==> src/rtl/pipe_reg_elastic_pkg.sv <==
// Shared types for the elastic pipeline register and the MINA stage payloads.
// The state encoding and the no-op bubble constants live here so all stages agree on them.
package pipe_reg_elastic_pkg;

   typedef enum logic [1:0] {
      PIPE_EMPTY = 2'd0,
      PIPE_ONE   = 2'd1,
      PIPE_TWO   = 2'd2
   } pipe_state_t;

   typedef enum logic [1:0] {
      MEM_OP_NONE  = 2'd0,
      MEM_OP_LOAD  = 2'd1,
      MEM_OP_STORE = 2'd2
   } mem_op_t;

   typedef struct packed {
      logic [31:0] result;
      logic [4:0]  rd;
      logic        rd_we;
   } wb_params_t;

   typedef struct packed {
      logic [31:0] addr;
      logic [31:0] wdata;
      mem_op_t     mem_op;
      logic [4:0]  rd;
   } mem_params_t;

   localparam wb_params_t  WB_PARAMS_BUBBLE  = '{result: 32'h0, rd: 5'd0, rd_we: 1'b0};
   localparam mem_params_t MEM_PARAMS_BUBBLE = '{addr: 32'h0, wdata: 32'h0,
                                                 mem_op: MEM_OP_NONE, rd: 5'd0};

endpackage

==> src/rtl/pipe_reg_elastic.sv <==
// Elastic pipeline register with one-entry skid buffer, registered in_ready and sync flush.
// Define PIPE_STATS_EN to add the saturating stall_cycles counter and its port.
module pipe_reg_elastic
   import pipe_reg_elastic_pkg::*;
#(
   parameter int               WIDTH  = 32,
   parameter logic [WIDTH-1:0] BUBBLE = '0
`ifdef PIPE_STATS_EN
   ,
   parameter int               STALL_CNT_W = 16
`endif
) (
   input  logic             clk,
   input  logic             rst_n,
   input  logic             flush,
   input  logic             in_valid,
   output logic             in_ready,
   input  logic [WIDTH-1:0] in_data,
   output logic             out_valid,
   input  logic             out_ready,
   output logic [WIDTH-1:0] out_data
`ifdef PIPE_STATS_EN
   ,
   output logic [STALL_CNT_W-1:0] stall_cycles
`endif
);

   pipe_state_t      state_q;
   logic [WIDTH-1:0] main_q;
   logic [WIDTH-1:0] skid_q;
   logic             in_ready_q;
   logic             in_xfer;
   logic             out_xfer;

   assign in_ready  = in_ready_q;
   assign out_valid = (state_q != PIPE_EMPTY);
   assign out_data  = main_q;
   assign in_xfer   = in_valid && in_ready_q;
   assign out_xfer  = out_valid && out_ready;

   // NOTE: sequential state uses non-blocking assignments so every register samples pre-edge values.
   // NOTE: the data registers are reset too, because downstream decodes out_data as a no-op when idle.
   always_ff @(posedge clk) begin
      if (!rst_n || flush) begin
         state_q    <= PIPE_EMPTY;
         main_q     <= BUBBLE;
         skid_q     <= BUBBLE;
         in_ready_q <= 1'b1;
      end else begin
         unique case (state_q)
            PIPE_EMPTY: begin
               if (in_xfer) begin
                  state_q <= PIPE_ONE;
                  main_q  <= in_data;
               end
            end
            PIPE_ONE: begin
               if (in_xfer && out_xfer) begin
                  main_q <= in_data;
               end else if (out_xfer) begin
                  state_q <= PIPE_EMPTY;
                  main_q  <= BUBBLE;
               end else if (in_xfer) begin
                  // Downstream stalled: park the newer payload; main keeps the older one.
                  state_q    <= PIPE_TWO;
                  skid_q     <= in_data;
                  in_ready_q <= 1'b0;
               end
            end
            PIPE_TWO: begin
               if (out_xfer) begin
                  state_q    <= PIPE_ONE;
                  main_q     <= skid_q;
                  skid_q     <= BUBBLE;
                  in_ready_q <= 1'b1;
               end
            end
            default: begin
               state_q    <= PIPE_EMPTY;
               main_q     <= BUBBLE;
               skid_q     <= BUBBLE;
               in_ready_q <= 1'b1;
            end
         endcase
      end
   end

`ifdef PIPE_STATS_EN
   logic [STALL_CNT_W-1:0] stall_q;

   // Only rst_n clears the counter; flush is a pipeline event, not a statistics reset.
   always_ff @(posedge clk) begin
      if (!rst_n) begin
         stall_q <= '0;
      end else if (out_valid && !out_ready && (stall_q != '1)) begin
         stall_q <= stall_q + 1'b1;
      end
   end

   assign stall_cycles = stall_q;
`endif

endmodule

==> config.mk <==
export PLATFORM = asap7
export DESIGN_NAME = pipe_reg_elastic
export DESIGN_NICKNAME = d
export VERILOG_FILES = /design/src/rtl/pipe_reg_elastic_pkg.sv /design/src/rtl/pipe_reg_elastic.sv
export SDC_FILE = /design/constraint.sdc
export NUM_CORES = 1
export LEC_CHECK = 0
export ABC_AREA = 1
export BUFFER_PORTS_ARGS = -buffer_cell BUFx4_ASAP7_75t_R
export CORE_UTILIZATION = 63
export CORNER = TC
export CTS_BUF_LIST = BUFx4_ASAP7_75t_R BUFx8_ASAP7_75t_R BUFx16f_ASAP7_75t_R
export CTS_CLUSTER_DIAMETER = 30
export CTS_CLUSTER_SIZE = 8
export DETAILED_ROUTE_END_ITERATION = 10
export GPL_ROUTABILITY_DRIVEN = 0
export GPL_TIMING_DRIVEN = 0
export PLACE_DENSITY = 0.95
export SLEW_MARGIN = 20
export SYNTH_ARGS = -nofsm -noshare
export SYNTH_HDL_FRONTEND = slang
export SYNTH_SLANG_ARGS = --single-unit
export TNS_END_PERCENT = 30
==> constraint.sdc <==
# times in ps, capacitances in fF
create_clock -name clk -period 460 [get_ports clk]
set_input_delay 92 -clock clk [delete_from_list [all_inputs] [get_ports clk]]
set_output_delay 92 -clock clk [all_outputs]
set_load 2 [all_outputs]
* After elaboration in Yosys (flattened, before gate mapping) *
Index checks and enable logic that the tools add are counted.

storage, ports and cells
  register bits after elaboration = 67
  latch bits = 0
  RAM bits = 0
  ROM bits = 0
  bits of input ports = 37
  output and inout port bits = 34
  word-level logic and storage cells = 43
  memories = 0

operators by class
  add/sub/neg operators = 0
  multiply operators = 0
  divide/modulo/power cells = 0
  order comparisons = 0
  equality and inequality tests = 9
  shift-type cells = 0
  muxes and demuxes = 19
  bitwise gates (word level) = 1
  reduce and logical (&&, ||, !) cells = 10

operators with widths
  operator                                                          count
  32-bit 2-to-1 mux                                                 6
  32-bit one-hot mux with 3 select lines                            2
  2-bit 2-to-1 mux                                                  5
  2-bit != test (second input constant)                             5
  3-bit != test (second input constant)                             2
  2-bit one-hot mux with 3 select lines                             1
  5-bit AND reduction                                               1
  1-bit 2-to-1 mux                                                  4
  4-bit AND reduction                                               1
  1-bit logical AND                                                 3
  1-bit one-hot mux with 3 select lines                             1
  3-bit AND reduction                                               1
  2-bit by 1-bit == test with 1-bit output (second input constant)  1
  2-bit == test (second input constant)                             1
  2-bit zero test                                                   1
  2-bit nonzero test                                                1
  1-bit zero test                                                   1
  1-bit logical OR                                                  1
  1-bit NOT                                                         1

* Longest topological paths before layout *
Gate-level depths: netlist of the first run.

  depth in word-level cells = 5
  depth in mapped cells = 8
  depth with buffers taken out = 7

* Least setup slack after synthesis of the first run *
No wires, ideal clock.

  kind = input to register
  start = in in_valid
  end = reg main_q[27] (netlist: out_data[27])
  setup time = 20.6 ps
  arrival = 240.5 ps
  required time = 439.4 ps
  setup slack = 198.8 ps
  cell stages on the path = 8
  buffers on the path = 1
  cells stage by stage = INVx1 NOR2x1 NOR2x1 NOR2x1 NAND2x2 BUFx6f NOR2x1 NOR2x1

on the way
  word-level cells in the longest chain between the ends = 4

ends and longest elaborated chain
  what                                                                                     line                    text
  start, declared                                                                          pipe_reg_elastic.sv:16  input logic in_valid,
  1-bit logical AND (*)                                                                    pipe_reg_elastic.sv:38  assign in_xfer = in_valid && in_ready_q;
  1-bit logical AND                                                                        pipe_reg_elastic.sv:58  if (in_xfer && out_xfer) begin
  3-bit != test (no line) or 32-bit 2-to-1 mux (tied branches)                             n/a
  3-bit AND reduction (no line) or 32-bit one-hot mux with 3 select lines (tied branches)  n/a
  end signal, assigned                                                                     pipe_reg_elastic.sv:54  main_q <= in_data;
  end signal, assigned                                                                     pipe_reg_elastic.sv:59  main_q <= in_data;
  end signal, assigned                                                                     pipe_reg_elastic.sv:73  main_q <= skid_q;
  end, declared                                                                            pipe_reg_elastic.sv:29  logic [WIDTH-1:0] main_q;

Mark *: on every way between the ends. The rest lies on a longest branch, timed or not.
A chain may end at the register's enable or synchronous reset.

* Worst setup path after layout of the first run *
  start = reg state_q[0]
  end = out out_valid

on the way
  word-level cells in the longest chain between the ends = 1

ends and longest elaborated chain
  what                    line                    text
  start, declared         pipe_reg_elastic.sv:28  pipe_state_t state_q;
  start signal, assigned  pipe_reg_elastic.sv:45  state_q <= PIPE_EMPTY;
  start signal, assigned  pipe_reg_elastic.sv:53  state_q <= PIPE_ONE;
  start signal, assigned  pipe_reg_elastic.sv:61  state_q <= PIPE_EMPTY;
  2-bit nonzero test      pipe_reg_elastic.sv:36  assign out_valid = (state_q != PIPE_EMPTY);
  end, declared           pipe_reg_elastic.sv:19  output logic out_valid,

No other way between the ends.

==> results of run 1 <==
## critical path, delay by kind of cell (launching register included)
family                 cells  cell delay, ps
buffers and inverters      1              31
AND/OR/NAND/NOR            1              26
flip-flops                 1              79
## final cells by class
class	instances	area, um2	share of cell area
multi-input combinational	344	37.66	0.5008
sequential	67	19.54	0.2598
timing repair buffer	70	7.144	0.09500
buffer	43	3.776	0.05021
inverter	75	3.383	0.04498
tap	74	2.158	0.02869
clock buffer	13	1.400	0.01861
clock inverter	2	0.1458	0.001939
## path summary, 6_finish.rpt
check	endpoint	slack [ps]	depth (start not counted)
worst min register to register	skid_q[14]	67	3
worst max register to register	skid_q[8]	191	8
worst min-delay path	skid_q[14]	67	3
worst max-delay path	out_valid	168	2
## stage by stage
step / utilization / area [um2]
after detailed placement: 0.7341 / 73.66
after CTS: 0.7495 / 75.20
after global placement: 0.7341 / 73.66
after floorplan: - / 64.36
final: 0.7495 / 75.20
after global routing: 0.7495 / 75.20
## kinds of logic (layout without fill, tap and decap cells)
family,after synthesis,count (layout),share of synthesized area
simple gates,208,208,0.3262
compound gates,136,136,0.2589
buf+inv,118,203,0.1112
flops,67,67,0.3036
## flip-flops by register name (all words and copies together) (netlist names)
| name | flops |
|---|---|
| out_data | 32 |
| skid_q | 32 |
| state_q | 2 |
| in_ready | 1 |
## per-layer routing
layer,global-route usage,vias up
M7,0,-
M6,0,0
M5,0.03717,0
M4,0.02594,54
M3,0.2129,284
M2,0.2341,2407
M1,-,1867
## power by group through the flow
stage          combinational, uW  sequential, uW  clock, uW
2_1_floorplan               75.3             188          0
3_3_place_gp                 101             188          0
3_5_place_dp                 103             188          0
4_1_cts                      103             181        116
5_1_grt                      107             181        121
6_report                     103             181        115
## cell usage after synthesis, drive strengths merged
| cell | instances |
|---|---|
| AND2 | 1 |
| AND3 | 32 |
| AO21 | 4 |
| AOI21 | 33 |
| AOI22 | 32 |
| BUF | 43 |
| DFFHQN | 67 |
| INV | 75 |
| NAND2 | 70 |
| NAND3 | 32 |
| NOR2 | 70 |
| NOR3 | 3 |
| OA21 | 1 |
| OAI21 | 66 |
==> flow_metrics.env, run 1 <==
export IMPL_post_place_ws_ps=149.8
export IMPL_rsz0062_at_grt="no"
export IMPL_synth_top_area_share=0.3036
export IMPL_min_from="skid_q[14]"
export IMPL_ys_warn_count=1
export IMPL_maxCapViolCount=0
export IMPL_crit_path_max_incr_delay_ps=79
export IMPL_yosys_area_top_type="DFFHQNx1"
export IMPL_min_path_type="register to register"
export IMPL_avgSynthCellArea_um2=0.1217
export IMPL_grt_first_pass_wirelength_mm=2.028
export IMPL_clock_root_buffer="BUFx4"
export IMPL_core_area_um2=100.3
export IMPL_internal_power_uw=273.0
export IMPL_peakVddDrop_uv=2096
export IMPL_ys_types=21
export IMPL_p_clk_frac=0.289
export IMPL_endpoint_kind="output port"
export IMPL_postRouteAntennaNets=0
export IMPL_critPathLaunch="state_q[0]"
export IMPL_nets=647
export IMPL_routedWlPerCell_um=1.754
export IMPL_cts_setup_buffers=0
export IMPL_clock_path_buffers=2
export IMPL_ios=71
export IMPL_max_freq_mhz=3428
export IMPL_die_w_um=12.11
export IMPL_cts_buffers_inserted=9
export IMPL_drive_gt1_frac=0.2231
export IMPL_worstMarginPinSlew_ps=85.45
export IMPL_grt_pass1_vias=4495
export IMPL_power_density_nw_per_um2=5299
export IMPL_syn_to_final_growth_pct=16.86
export IMPL_fin_cells=688
export IMPL_fin_crit_sh=0.6341
export IMPL_m3_length_um=603
export IMPL_synth_seq_area_share=0.3036
export IMPL_critPathKind="register to output port"
export IMPL_drt_m2_wl_um=438
export IMPL_dieArea_um2=146.6
export IMPL_finalMaxSlewViolations=0
export IMPL_critPathLaunchType="register"
export IMPL_drt_pass1_iterations=4
export IMPL_dp_hpwl_um=924
export IMPL_p_seq_frac=0.454
export IMPL_switching_share=0.3149
export IMPL_start_util=0.6414
export IMPL_required_ps=368
export IMPL_max_slew_margin_rel=0.7330
export IMPL_final_common_cell="BUFx4"
export IMPL_crit_arrival_ps=200
export IMPL_chipHeight_um=12.11
export IMPL_switchingPower_uw=125.5
export IMPL_fin_worst_skew_ps=4.340
export IMPL_routed_wl_mm=1.207
export IMPL_top_layer_used="M5"
export IMPL_path_cells="NAND2x2 -> BUFx4"
export IMPL_clkTransAtPathRegs_ps=22
export IMPL_finalHoldViolCount=0
export IMPL_setup_viol=0
export IMPL_syn_inst=529
export IMPL_syn_nets=566
export IMPL_combPwrFrac=0.257
export IMPL_synth_area_top_cells="DFFHQNx1 30%, OAI21x1 12%, NOR2x1 9.5%"
export IMPL_placedCellCount=673
export IMPL_h_tree_depth=3
export IMPL_outcome="finished clean"
export IMPL_grt_overflow_total=0
export IMPL_drtIter0Drc=102
export IMPL_p_leak_uw=0.06365
export IMPL_insertion_delay_ps=63
export IMPL_cpMaxStageDelayCell="DFFHQNx1"
export IMPL_period_minus_slack_ps=291.7
export IMPL_netlist_area_um2=64.36
export IMPL_grt_max_degree=11
export IMPL_tns_ps=0
export IMPL_r2r_start="state_q[0]"
export IMPL_synth_seq_cells=67
export IMPL_hold_ws_ps=66.81
export IMPL_clock_sinks=67
export IMPL_vias=4612
export IMPL_drcViolationCount=0
export IMPL_grtUsageTotal=0.1047
export IMPL_cts_hold_buf=0
export IMPL_crit_path_max_fanout=4
export IMPL_diodes=0
export IMPL_m4_length_um=118
export IMPL_numPortBuffers=70
export IMPL_via_per_inst=6.703
export IMPL_finalPower_uw=398.5
export IMPL_setup_ws_ps=168.3
export IMPL_cts_tree="built"
export IMPL_cts_resized=0
export IMPL_rows=37
export IMPL_mostFrequentLayoutCells="82 x BUFx4, 71 x INVx1, 70 x NOR2x1, 68 x NAND2x1, 67 x DFFHQNx1"
export IMPL_fillCellCount=522
(Power assumes the default switching activity.)
==> run 2: changes to the inputs <==
Settings changed: CORE_UTILIZATION 63 to 58, PLACE_DENSITY 0.95 to 0.9.
Clock period 460 ps to 305 ps, I/O delays scaled along.
==> flow_metrics.env, run 2 (synthesis results as in run 1) <==
export IMPL_h_tree_depth=3
export IMPL_worstMarginPinSlew_ps=88.73
export IMPL_clock_path_buffers=2
export IMPL_postRouteAntennaNets=0
export IMPL_grtUsagem3=0.2030
export IMPL_drive_gt1_frac=0.2244
export IMPL_cts_tree="built"
export IMPL_outcome="finished clean"
export IMPL_die_w_um=12.53
export IMPL_fillCellCount=543
export IMPL_start_util=0.5987
export IMPL_p_seq_frac=0.430
export IMPL_mostFrequentLayoutCells="81 x BUFx4, 71 x INVx1, 70 x NOR2x1, 68 x NAND2x1, 67 x DFFHQNx1"
export IMPL_routed_wl_mm=1.208
export IMPL_drt_m2_wl_um=440
export IMPL_endpoint_kind="register"
export IMPL_final_common_cell="BUFx4"
export IMPL_clock_root_buffer="BUFx4"
export IMPL_critPathLaunchType="register"
export IMPL_chipHeight_um=12.53
export IMPL_p_clk_frac=0.325
export IMPL_placedCellCount=675
export IMPL_peakVddDrop_uv=4414
export IMPL_cts_setup_buffers=0
export IMPL_dieArea_um2=157.1
export IMPL_p_leak_uw=0.06431
export IMPL_fin_cells=691
export IMPL_cts_buffers_inserted=9
export IMPL_grt_overflow_total=0
export IMPL_tns_ps=0
export IMPL_required_ps=353
export IMPL_grt_max_degree=12
export IMPL_insertion_delay_ps=63
export IMPL_syn_to_final_growth_pct=17.56
export IMPL_finalMaxSlewViolations=0
export IMPL_drtIter0Drc=59
export IMPL_via_per_inst=6.628
export IMPL_fin_worst_skew_ps=3.410
export IMPL_max_freq_mhz=3734
export IMPL_drcViolationCount=0
export IMPL_switchingPower_uw=194.1
export IMPL_internal_power_uw=438.8
export IMPL_period_minus_slack_ps=267.8
export IMPL_diodes=0
export IMPL_crit_path_max_fanout=10
export IMPL_rsz0062_at_grt="no"
export IMPL_nets=647
export IMPL_power_density_nw_per_um2=8367
export IMPL_top_usage_layer="M2"
export IMPL_grtUsageTotal=0.09970
export IMPL_fin_crit_sh=0.8780
export IMPL_m3_length_um=602
export IMPL_maxCapViolCount=0
export IMPL_grt_pass1_vias=4389
export IMPL_use_m4=0.02917
export IMPL_clkTransAtPathRegs_ps=22
export IMPL_cts_hold_buf=0
export IMPL_rows=38
export IMPL_max_slew_margin_rel=0.7227
export IMPL_cts_resized=0
export IMPL_m4_length_um=131
export IMPL_vias=4580
export IMPL_critPathKind="register to register"
export IMPL_drt_pass1_iterations=4
export IMPL_numPortBuffers=70
export IMPL_ios=71
export IMPL_core_area_um2=107.5
export IMPL_switching_share=0.3067
export IMPL_clock_sinks=67
export IMPL_finalHoldViolCount=0
export IMPL_setup_viol=0
export IMPL_crit_arrival_ps=316
export IMPL_dp_hpwl_um=911.4
export IMPL_grt_first_pass_wirelength_mm=2.007
export IMPL_min_path_type="primary input to register"
export IMPL_gr_usage_m2=0.2277
export IMPL_routedWlPerCell_um=1.748
export IMPL_combPwrFrac=0.244
[run 2: cell count changes in the layout (fill, tap and decap cells not counted)]
| cell | before | now |
|---|---|---|
| BUFx16f | 0 | 2 |
| BUFx4 | 82 | 81 |
| BUFx8 | 1 | 0 |
| INVx2 | 2 | 5 |
| INVx3 | 3 | 1 |
[run 2: worst max-delay path: stages, from the launching register on]
cell and delay [ps]:
DFFHQNx1 80, INVx3 31, NAND2x1 22, AO21x1 20, BUFx3 26, BUFx3 40
NAND3x1 16, AOI21x1 14
[run 2: area by class of cell]
type	instances	area, um2	share of cell area
clock buffer	13	1.764	0.02332
buffer	43	3.776	0.04991
tap	76	2.216	0.02929
sequential	67	19.54	0.2582
inverter	75	3.383	0.04471
timing repair buffer	70	7.144	0.09443
multi-input combinational	344	37.66	0.4978
clock inverter	3	0.1750	0.002313
[run 2: final timing paths]
check	cells past startpoint	slack (ps)	start	end
worst max-delay path	7	37	state_q[0]	skid_q[7]
worst min-delay path	5	43	in_data[3]	out_data[3]
worst max register to register	7	37	state_q[0]	skid_q[7]
worst min register to register	3	66	skid_q[1]	skid_q[1]
[run 2: power groups by stage]
stage          combinational (uW)  sequential [uW]  clock [uW]
2_1_floorplan                 114              283           0
3_5_place_dp                  154              283           0
5_1_grt                       162              273         216
3_3_place_gp                  153              283           0
6_report                      155              272         206
4_1_cts                       155              273         208
[run 2: layer usage]
metal,vias to the layer above,part of all wire
M3,259,0.50
M4,49,0.11
M1,1868,-
M2,2404,0.36
M7,-,0
M5,0,0.027
M6,0,0
[run 2: through the flow]
step | hold WS [ps] | setup WS, ps | area [um2] | power [uW] | util
final | 43.29 | 37.22 | 75.66 | 633.0 | 0.7039
after global routing | 41.18 | 28.16 | 75.66 | 650.3 | 0.7039
after CTS | 42.02 | 38.10 | 75.66 | 635.1 | 0.7039
after detailed placement | 66.25 | 26.60 | 73.72 | 437.8 | 0.6858
after global placement | 65.58 | 27.47 | 73.72 | 436.0 | 0.6858
after floorplan | 64.68 | 54.40 | 64.36 | 396.8 | -
